`src/rtl/rv32i_multicycle_ctrl.sv`:
```
// Multi-cycle control FSM for the RV32I core: FETCH -> DECODE -> EXEC
// [-> MEM] -> WB -> FETCH, with a sticky TRAP state for illegal encodings.
// Optional build macro RV32I_CTRL_INSTRET_EN adds a retired-instruction
// counter output (instret) that counts WB cycles.
module rv32i_multicycle_ctrl #(
  parameter int RESET_STATE_DELAY = 0
) (
  input  logic        clk,
  input  logic        rst,
  input  logic [31:0] instr,
  input  logic        imem_ready,
  input  logic        dmem_ready,
  input  logic        alu_zero,
  output logic        imem_req,
  output logic        ir_write,
  output logic        dmem_req,
  output logic        dmem_we,
  output logic [1:0]  dmem_size,
  output logic        load_unsigned,
  output logic [4:0]  alu_op,
  output logic [1:0]  alu_src_a,
  output logic        alu_src_b,
  output logic        reg_write,
  output logic [1:0]  wb_sel,
  output logic        pc_write,
  output logic [1:0]  pc_sel,
  output logic        illegal,
  output logic [2:0]  state
`ifdef RV32I_CTRL_INSTRET_EN
  ,
  output logic [31:0] instret
`endif
);

  typedef enum logic [2:0] {
    S_FETCH  = 3'd0,
    S_DECODE = 3'd1,
    S_EXEC   = 3'd2,
    S_MEM    = 3'd3,
    S_WB     = 3'd4,
    S_TRAP   = 3'd5
  } state_t;

  typedef enum logic [3:0] {
    C_LUI, C_AUIPC, C_JAL, C_JALR, C_BRANCH, C_LOAD, C_STORE, C_OPIMM, C_OP
  } cls_t;

  localparam logic [6:0] OPC_LUI    = 7'b0110111;
  localparam logic [6:0] OPC_AUIPC  = 7'b0010111;
  localparam logic [6:0] OPC_JAL    = 7'b1101111;
  localparam logic [6:0] OPC_JALR   = 7'b1100111;
  localparam logic [6:0] OPC_BRANCH = 7'b1100011;
  localparam logic [6:0] OPC_LOAD   = 7'b0000011;
  localparam logic [6:0] OPC_STORE  = 7'b0100011;
  localparam logic [6:0] OPC_OPIMM  = 7'b0010011;
  localparam logic [6:0] OPC_OP     = 7'b0110011;

  localparam logic [1:0] DLY_INIT = 2'(RESET_STATE_DELAY);

  state_t     state_q;
  cls_t       cls_q;
  logic [2:0] f3_q;
  logic [1:0] dly_q;

  logic [6:0] opc;
  logic [2:0] f3;
  logic       f7b5;
  logic       dec_legal;
  cls_t       dec_cls;
  logic [4:0] dec_op;
  logic [1:0] dec_src_a;
  logic       dec_src_b;

  // Only the opcode, funct3 and funct7[5] steer control; the rest belongs to the datapath.
  logic unused_instr_bits;
  assign unused_instr_bits = ^{instr[31], instr[29:15], instr[11:7]};

  // ALU function for OP / OP-IMM; funct7[5] selects SUB only for register forms.
  function automatic logic [4:0] arith_op(input logic [2:0] fn3, input logic alt,
                                          input logic is_reg);
    case (fn3)
      3'b000:  arith_op = (is_reg && alt) ? 5'd18 : 5'd2;
      3'b001:  arith_op = 5'd15;
      3'b010,
      3'b011:  arith_op = 5'd11;
      3'b100:  arith_op = 5'd12;
      3'b101:  arith_op = alt ? 5'd17 : 5'd16;
      3'b110:  arith_op = 5'd13;
      default: arith_op = 5'd14;
    endcase
  endfunction

  assign opc  = instr[6:0];
  assign f3   = instr[14:12];
  assign f7b5 = instr[30];

  // Decode the instruction register while in DECODE: legality, class and EXEC controls.
  always_comb begin
    dec_legal = 1'b1;
    dec_cls   = C_OP;
    dec_op    = 5'd2;
    dec_src_a = 2'd0;
    dec_src_b = 1'b1;
    case (opc)
      OPC_LUI:   begin dec_cls = C_LUI;   dec_op = 5'd0; dec_src_a = 2'd2; end
      OPC_AUIPC: begin dec_cls = C_AUIPC; dec_op = 5'd1; dec_src_a = 2'd1; end
      OPC_JAL:   begin dec_cls = C_JAL;   dec_src_a = 2'd1; end
      OPC_JALR:  dec_cls = C_JALR;
      OPC_BRANCH: begin
        dec_cls   = C_BRANCH;
        dec_src_b = 1'b0;
        case (f3)
          3'b001:         dec_op = 5'd4;
          3'b100, 3'b110: dec_op = 5'd5;
          3'b101, 3'b111: dec_op = 5'd6;
          default:        dec_op = 5'd3;
        endcase
      end
      OPC_LOAD: begin
        dec_cls   = C_LOAD;
        dec_legal = !(f3 == 3'b011 || f3 == 3'b110 || f3 == 3'b111);
      end
      OPC_STORE: begin
        dec_cls   = C_STORE;
        dec_legal = !(f3 == 3'b011 || f3 == 3'b110 || f3 == 3'b111);
      end
      OPC_OPIMM: begin
        dec_cls   = C_OPIMM;
        dec_op    = arith_op(f3, f7b5, 1'b0);
        dec_legal = !(f3 == 3'b001 && f7b5);
      end
      OPC_OP: begin
        dec_cls   = C_OP;
        dec_op    = arith_op(f3, f7b5, 1'b1);
        dec_src_b = 1'b0;
      end
      default: dec_legal = 1'b0;
    endcase
  end

  // Fetch request is held off during reset and for the post-reset idle window.
  assign imem_req = (state_q == S_FETCH) && (dly_q == 2'd0) && !rst;
  assign ir_write = imem_req && imem_ready;
  assign state    = state_q;

  // Sequencer: state, latched instruction class and registered Moore outputs.
  always_ff @(posedge clk) begin
    if (rst) begin
      state_q       <= S_FETCH;
      dly_q         <= DLY_INIT;
      cls_q         <= C_OP;
      f3_q          <= 3'd0;
      dmem_req      <= 1'b0;
      dmem_we       <= 1'b0;
      dmem_size     <= 2'd0;
      load_unsigned <= 1'b0;
      alu_op        <= 5'd0;
      alu_src_a     <= 2'd0;
      alu_src_b     <= 1'b0;
      reg_write     <= 1'b0;
      wb_sel        <= 2'd0;
      pc_write      <= 1'b0;
      pc_sel        <= 2'd0;
      illegal       <= 1'b0;
    end else begin
      dmem_req      <= 1'b0;
      dmem_we       <= 1'b0;
      dmem_size     <= 2'd0;
      load_unsigned <= 1'b0;
      alu_op        <= 5'd0;
      alu_src_a     <= 2'd0;
      alu_src_b     <= 1'b0;
      reg_write     <= 1'b0;
      wb_sel        <= 2'd0;
      pc_write      <= 1'b0;
      pc_sel        <= 2'd0;
      case (state_q)
        S_FETCH: begin
          if (dly_q != 2'd0) dly_q <= dly_q - 2'd1;
          else if (imem_ready) state_q <= S_DECODE;
        end
        S_DECODE: begin
          if (dec_legal) begin
            state_q   <= S_EXEC;
            cls_q     <= dec_cls;
            f3_q      <= f3;
            alu_op    <= dec_op;
            alu_src_a <= dec_src_a;
            alu_src_b <= dec_src_b;
          end else begin
            state_q <= S_TRAP;
            illegal <= 1'b1;
          end
        end
        S_EXEC: begin
          if (cls_q == C_LOAD || cls_q == C_STORE) begin
            state_q       <= S_MEM;
            dmem_req      <= 1'b1;
            dmem_we       <= (cls_q == C_STORE);
            dmem_size     <= f3_q[1:0];
            load_unsigned <= f3_q[2];
          end else begin
            // Branch outcome is captured from alu_zero here, straight into pc_sel.
            state_q   <= S_WB;
            pc_write  <= 1'b1;
            reg_write <= (cls_q != C_BRANCH);
            wb_sel    <= (cls_q == C_JAL || cls_q == C_JALR) ? 2'd2 : 2'd0;
            if (cls_q == C_JAL || cls_q == C_JALR) pc_sel <= 2'd1;
            else if (cls_q == C_BRANCH && alu_zero) pc_sel <= 2'd2;
          end
        end
        S_MEM: begin
          if (dmem_ready) begin
            state_q   <= S_WB;
            pc_write  <= 1'b1;
            reg_write <= (cls_q == C_LOAD);
            wb_sel    <= (cls_q == C_LOAD) ? 2'd1 : 2'd0;
          end else begin
            dmem_req      <= 1'b1;
            dmem_we       <= dmem_we;
            dmem_size     <= dmem_size;
            load_unsigned <= load_unsigned;
          end
        end
        S_WB:    state_q <= S_FETCH;
        S_TRAP:  state_q <= S_TRAP;
        default: state_q <= S_FETCH;
      endcase
    end
  end

`ifdef RV32I_CTRL_INSTRET_EN
  // Retired-instruction counter: one per WB cycle, wrapping naturally.
  always_ff @(posedge clk) begin
    if (rst) instret <= 32'd0;
    else if (state_q == S_WB) instret <= instret + 32'd1;
  end
`endif

endmodule

```
`config.mk`:
```
export PLATFORM = asap7
export DESIGN_NAME = rv32i_multicycle_ctrl
export DESIGN_NICKNAME = d
export VERILOG_FILES = /design/src/rtl/rv32i_multicycle_ctrl.sv
export SDC_FILE = /design/constraint.sdc
export NUM_CORES = 1
export LEC_CHECK = 0
export ABC_AREA = 1
export BUFFER_PORTS_ARGS = -buffer_cell BUFx3_ASAP7_75t_R
export CELL_PAD_IN_SITES_DETAIL_PLACEMENT = 1
export CELL_PAD_IN_SITES_GLOBAL_PLACEMENT = 1
export CORE_UTILIZATION = 42
export CORNER = TC
export DETAILED_ROUTE_END_ITERATION = 6
export PLACE_DENSITY_LB_ADDON = 0.12
export SLEW_MARGIN = 20
export SYNTH_ARGS = -nofsm -noshare
export SYNTH_HDL_FRONTEND = slang
export SYNTH_SLANG_ARGS = --single-unit
```
`constraint.sdc`:
```
# times in ps, capacitances in fF
create_clock -name clk -period 532 [get_ports clk]
set_input_delay 106.4 -clock clk [delete_from_list [all_inputs] [get_ports clk]]
set_output_delay 106.4 -clock clk [all_outputs]
set_load 1 [all_outputs]
```
==> results of run 1 <==
-- sequential cells by signal, summed over array words and instances (netlist names) --
signal	flops
alu_src_a	2
pc_write	1
state	3
dmem_req	1
dmem_we	1
dly_q	2
wb_sel	2
illegal	1
pc_sel	2
load_unsigned	1
cls_q	4
alu_op	5
alu_src_b	1
f3_q	3
dmem_size	2
reg_write	1
-- stage by stage --
stage               cell area, µm²  hold WS, ps  total power [µW]
detailed placement            31.4         53.8               146
finish                        32.1         52.6               188
floorplan                     26.7         51.8               131
CTS                           32.1         52.9               189
global placement              31.4         53.3               146
global route                  32.1         54.5               194
-- worst max-delay path by stage --
stage                         from   endpoint  slack [ps]  cells past startpoint
final                     state[2]   ir_write         155                      6
after global routing      state[2]   ir_write         146                      6
after CTS                 state[2]   ir_write         156                      6
after detailed placement  instr[4]  alu_op[1]         175                      9
after global placement    instr[4]  alu_op[1]         176                      9
after floorplan                rst   ir_write         188                      5
-- power groups by stage --
stage	combinational, µW	clock, µW	sequential (µW)
final	60.5	45.1	82.4
after global routing	63.8	47.6	82.7
after CTS	61.0	45.6	82.4
after detailed placement	60.8	0	85.7
after global placement	60.4	0	85.6
after floorplan	46.0	0	85.2
-- worst max-delay path, stage by stage, from the launching register on --
cell	delay, ps
DFFHQNx1	74
INVx1	19
OR3x1	42
INVx1	17
AND3x1	29
AND2x2	21
BUFx3	16
-- cell type report --
class / count / area, µm² / share of cell area
Multi-Input combinational cell: 142 / 14.3 / 0.445
Sequential cell: 32 / 9.33 / 0.290
Timing Repair Buffer: 41 / 3.59 / 0.112
Inverter: 55 / 2.51 / 0.0780
Tap cell: 58 / 1.69 / 0.0526
Clock buffer: 7 / 0.642 / 0.0200
Clock inverter: 1 / 0.0729 / 0.00227
-- metal layers --
| layer | vias up | wire, µm |
|---|---|---|
| M7 | - | 0 |
| M6 | 0 | 0 |
| M5 | 0 | 17 |
| M4 | 23 | 42 |
| M3 | 67 | 205 |
| M2 | 995 | 205 |
| M1 | 820 | - |
-- kinds of logic (layout without fill, tap and decap cells) --
logic type | Yosys count | count (layout)
and+or+nand+nor | 100 | 100
AOI/OAI and AO/OA | 42 | 42
buffers and inverters | 61 | 104
DFF | 32 | 32
-- cells in the final DEF, fill, tap and decap left out --
master / synthesis / routed
DFFHQNx1: 32 / 32
AND2x2: 13 / 13
NAND3x2: 1 / 1
INVx2: 4 / 4
NAND3x1: 3 / 3
NAND2x2: 3 / 3
OR3x2: 1 / 1
AO21x1: 8 / 8
NOR2x1: 25 / 25
AND3x1: 12 / 12
BUFx2: 4 / 6
BUFx3: 1 / 41
OR2x2: 2 / 2
INVx3: 0 / 1
AND5x1: 2 / 2
BUFx10: 0 / 1
NOR3x1: 3 / 3
OA21x2: 9 / 9
OR3x1: 8 / 8
AOI21x1: 9 / 9
OA211x2: 4 / 4
AND4x1: 5 / 5
INVx1: 50 / 50
AO32x1: 2 / 2
OAI21x1: 10 / 10
INVx4: 1 / 1
NAND2x1: 21 / 21
NOR2x2: 1 / 1
==> flow_summary_export.csv, run 1 <==
group,metric,value,unit
run_status,status,"complete, no violations",
floorplan,row_count,29,
clock_network,cts_tree,"done",
detailed_routing,wl_per_cell,1.40,µm
grt,grt_usage,0.0610,
grt,grt_first_pass_wirelength,781,µm
pwr,p_leak,0.0296,µW
finish,area_growth_syn_to_layout,20.5,%
sta,period_needed,377,ps
synth,synth_area_per_cell,0.113,µm²
synth,yosysTopAreaCell,"DFFHQNx1",
clock_network,cts_buffers,5,
detailed_routing,first_iter_violations,22,
finish,nNetsFinal,314,
critical_path,cp.arrival,271,ps
synth,ys_types,27,
critical_path,endpoint_kind,"output port",
critical_path,r2r-end,"alu_op[1]",
clock_network,hold_buffers,0,
pwr,p_int,126,µW
synth,synth-xor-area-share,0,
floorplan,die_area,99.4,µm²
pwr,p_clk_frac,0.240,
critical_path,crit_path_start_kind,"flop",
critical_path,worstSetupPathType,"reg2out",
finish,nFillCells,489,
detailed_routing,dr.pass1.iters,2,
floorplan,initial_core_util,0.429,
placed_design,hpwl,388,µm
synth,synth-simple-area-share,0.366,
clock_network,postCtsSetupBuffers,0,
placed_design,io_buffers,40,
finish,diodes,0,
detailed_routing,drcViolationCount,0,
clock_network,ctsRootBufferMaster,"BUFx2",
sta,hold_viol,0,
sta,slew_headroom,0.644,
detailed_routing,wirelength,470,µm
clock_network,cts_resized,0,
critical_path,r2r-start,"state[0]",
grt,grt_max_degree,20,
synth,async_flop_share,0,
sta,setup_viol,0,
grt,grt_pass1_vias,1864,
sta,worst_pin_slew,114,ps
grt,busiest_layer,"M2",
pwr,swShare,0.327,
synth,synth_fp_nets,272,
clock_network,clkLatencyLatePin,52,ps
sta,maxSlewViolCount,0,
floorplan,num_io_pins,62,
floorplan,die_h,9.97,µm
clock_network,h-tree-depth,2,
placed_design,place_inst,328,
pwr,power_density,5850,mW/mm²
grt,overflow,0,
pwr,combPwrFrac,0.322,
min_path,hold_path_depth,1,
critical_path,r2r_slack,273,ps
pwr,sequentialPowerShare,0.438,
grt,grtUsagem2,0.134,
detailed_routing,ant_nets,0,
detailed_routing,dr_total_vias,1905,
synth,yosys_warnings,1,
synth,synth_commonest_cells,"50 x INVx1, 32 x DFFHQNx1, 25 x NOR2x1",
synth,synth-seq-cells,32,
min_path,min_path_type,"reg2reg",
synth,netlist_top_cells_area,"DFFHQNx1 35%, INVx1 8.2%, NOR2x1 8.2%",
synth,synthCells,235,
critical_path,crit_fanout,6,
pwr,max-vdd-ir-drop,1.29,mV
synth,synth_most_common_cell,"INVx1",
pwr,power.switching,61.6,µW
placed_design,gp_congestion,0.516,
floorplan,die_w,9.97,µm
detailed_routing,viasPerCell,5.67,
sta,rsz0062_at_grt,"no",
synth,synth_top_area_share,0.350,
floorplan,coreArea,62.2,µm²
sta,clock_skew,5.93,ps
clock_network,cts.clk_slew.worst_paths,34,ps
placed_design,dpl_worst_slack,175,ps
synth,synth_flop_cell,"DFFHQNx1",
job,cap_violations,0,
critical_path,worstPathRequired,426,ps
clock_network,cts_buffer_depth,2,
synth,synth_fa_ha_area_frac,0,
sta,fin_ws,155,ps
synth,synth_area,26.7,µm²
synth,synth_comb_area_leader,"simple AND/OR/NAND/NOR gates",
finish,final_cells,336,
sta,finalCritPeriodShare,0.709,
min_path,worstHoldEndpoint,"illegal",
finish,drive_gt1_frac,0.317,
sta,setup_tns,0,ps
grt,grtUsagem3,0.113,
critical_path,reg2regPathDepth,6,
finish,utilization,0.517,
clock_network,clkSinkCount,32,
min_path,min-delay-start,"illegal",
grt,grt_use_m4,0.0308,
sta,timing.fmax,2650,MHz
synth,synth_compound_area_frac,0.170,
synth,ys_seq_area_frac,0.350,
No activity file was read; power rests on OpenSTA's default activity.
==> run 2, diff against run 1 <==
- CORE_UTILIZATION: 42 -> 39
- clock period: 532 -> 350 ps (I/O delays scaled with it)
==> run 2 against run 1 <==
Combinational power increased by 53%. Clock skew decreased by 0.32 ps. Final area increased by 0.91%. Final cell count increased by 1.2%. Clock-buffer cell count unchanged. Register-to-register slack got worse by 160 ps. Clock power increased by 50%. Sequential share of layout area decreased by 0.26 points. Total power increased by 52%. Global-route usage decreased by 0.29 points. Highest routed layer unchanged.
==> flow_summary_export.csv, run 2 (same netlist as run 1, synthesis figures left out) <==
group,metric,value,unit
run_status,status,"complete, no violations",
grt,grt_max_degree,20,
floorplan,die_w,10.3,µm
finish,top_regs,"alu_op x5, cls_q x4",
grt,grt_first_pass_wirelength,814,µm
job,cap_violations,0,
pwr,max-vdd-ir-drop,1.96,mV
sta,clock_skew,5.60,ps
clock_network,h-tree-depth,2,
grt,grtUsagem3,0.106,
finish,multi_input_area,14.3,µm²
sta,hold_viol,0,
grt,overflow,0,
sta,slew_headroom,0.729,
grt,grt_pass1_vias,1918,
clock_network,hold_buffers,0,
clock_network,clkSinkCount,32,
critical_path,cpMostUsedCell,"INVx1",
critical_path,cp_cell_sequence,"INVx1 -> OR3x1 -> INVx1 -> AND3x1 -> AND2x2 -> BUFx3",
sta,timing.fmax,3000,MHz
placed_design,io_buffers,40,
floorplan,num_io_pins,62,
finish,stdcell_area,32.4,µm²
finish,nFillCells,507,
grt,busiest_layer,"M2",
placed_design,hpwl,392,µm
critical_path,cp.arrival,263,ps
critical_path,crit_family,"simple AND/OR/NAND/NOR gates",
critical_path,worst-path-buf-inv,3,
finish,final_common_cell,"INVx1",
detailed_routing,first_iter_violations,27,
pwr,p_leak,0.0301,µW
clock_network,cts_buffers,5,
sta,worst_pin_slew,86.7,ps
finish,nNetsFinal,316,
detailed_routing,viasPerCell,5.46,
critical_path,crit_fanout,6,
placed_design,gp_congestion,0.509,
detailed_routing,drcViolationCount,0,
detailed_routing,wl_per_cell,1.38,µm
pwr,power_density,8800,mW/mm²
finish,largest_reg_flops,5,
finish,drive_gt1_frac,0.321,
sta,fin_ws,16.8,ps
grt,grt_use_m4,0.0254,
floorplan,die_h,10.3,µm
clock_network,cts_resized,0,
placed_design,dpl_worst_slack,45.1,ps
finish,area_growth_syn_to_layout,21.6,%
detailed_routing,ant_nets,0,
critical_path,crit_path_start_kind,"flop",
finish,regArea,9.33,µm²
sta,whs,28.2,ps
critical_path,worstPathRequired,280,ps
sta,rsz0062_at_grt,"no",
critical_path,endpoint_kind,"output port",
critical_path,cpMaxStageDelayCell,"DFFHQNx1",
sta,setup_tns,0,ps
floorplan,die_area,105,µm²
floorplan,initial_core_util,0.401,
sta,period_needed,333,ps
floorplan,coreArea,66.5,µm²
clock_network,cts_buffer_depth,2,
min_path,min_path_type,"in2reg",
sta,setup_viol,0,
finish,utilization,0.488,
critical_path,slowest_delay,73,ps
detailed_routing,dr.pass1.iters,3,
clock_network,postCtsSetupBuffers,0,
grt,grtUsagem2,0.132,
clock_network,clkLatencyLatePin,51,ps
grt,grt_usage,0.0581,
clock_network,cts_tree,"done",
finish,diodes,0,
finish,final_cell_mix,"50 x INVx1, 42 x BUFx3, 32 x DFFHQNx1, 25 x NOR2x1, 21 x NAND2x1",
detailed_routing,wirelength,470,µm
critical_path,worstSetupPathType,"reg2out",
detailed_routing,dr_total_vias,1855,
clock_network,ctsRootBufferMaster,"BUFx2",
clock_network,cts.clk_slew.worst_paths,32,ps
sta,maxSlewViolCount,0,
sta,finalCritPeriodShare,0.952,
finish,largest-register,"alu_op",
placed_design,place_area,31.7,µm²
floorplan,row_count,30,
run 2: final cells by class:
type,instances,share of cell area
clock buffer,7,0.0198
clock inverter,1,0.00225
inverter,55,0.0773
multi-input combinational,142,0.441
sequential,32,0.288
tap,60,0.0540
timing repair buffer,43,0.118
run 2: power by group:
part | switching (µW) | internal, µW
Sequential | 5.58 | 120
Clock | 37.4 | 30.4
Combinational | 49.7 | 42.6
Total | 92.7 | 193
run 2: path summary, 6_finish.rpt:
kind | start | endpoint | slack, ps | cells past startpoint
worst min-delay path | rst | illegal | 28 | 2
worst max register to register | state[1] | state[2] | 115 | 6
worst max-delay path | state[2] | ir_write | 17 | 6
worst min register to register | illegal | illegal | 53 | 1
run 2: stage by stage:
stage                     cells  power [µW]
after detailed placement    332         223
after floorplan             235         199
after global routing        340         296
final                       340         285
after CTS                   340         288
after global placement      332         223
run 2: per-layer routing:
metal | wire length [µm] | vias to the layer above | share of wire
M7 | 0 | - | 0
M6 | 0 | 0 | 0
M5 | 17 | 0 | 0.036
M4 | 30 | 25 | 0.064
M3 | 205 | 58 | 0.44
M2 | 216 | 948 | 0.46
M1 | - | 824 | -
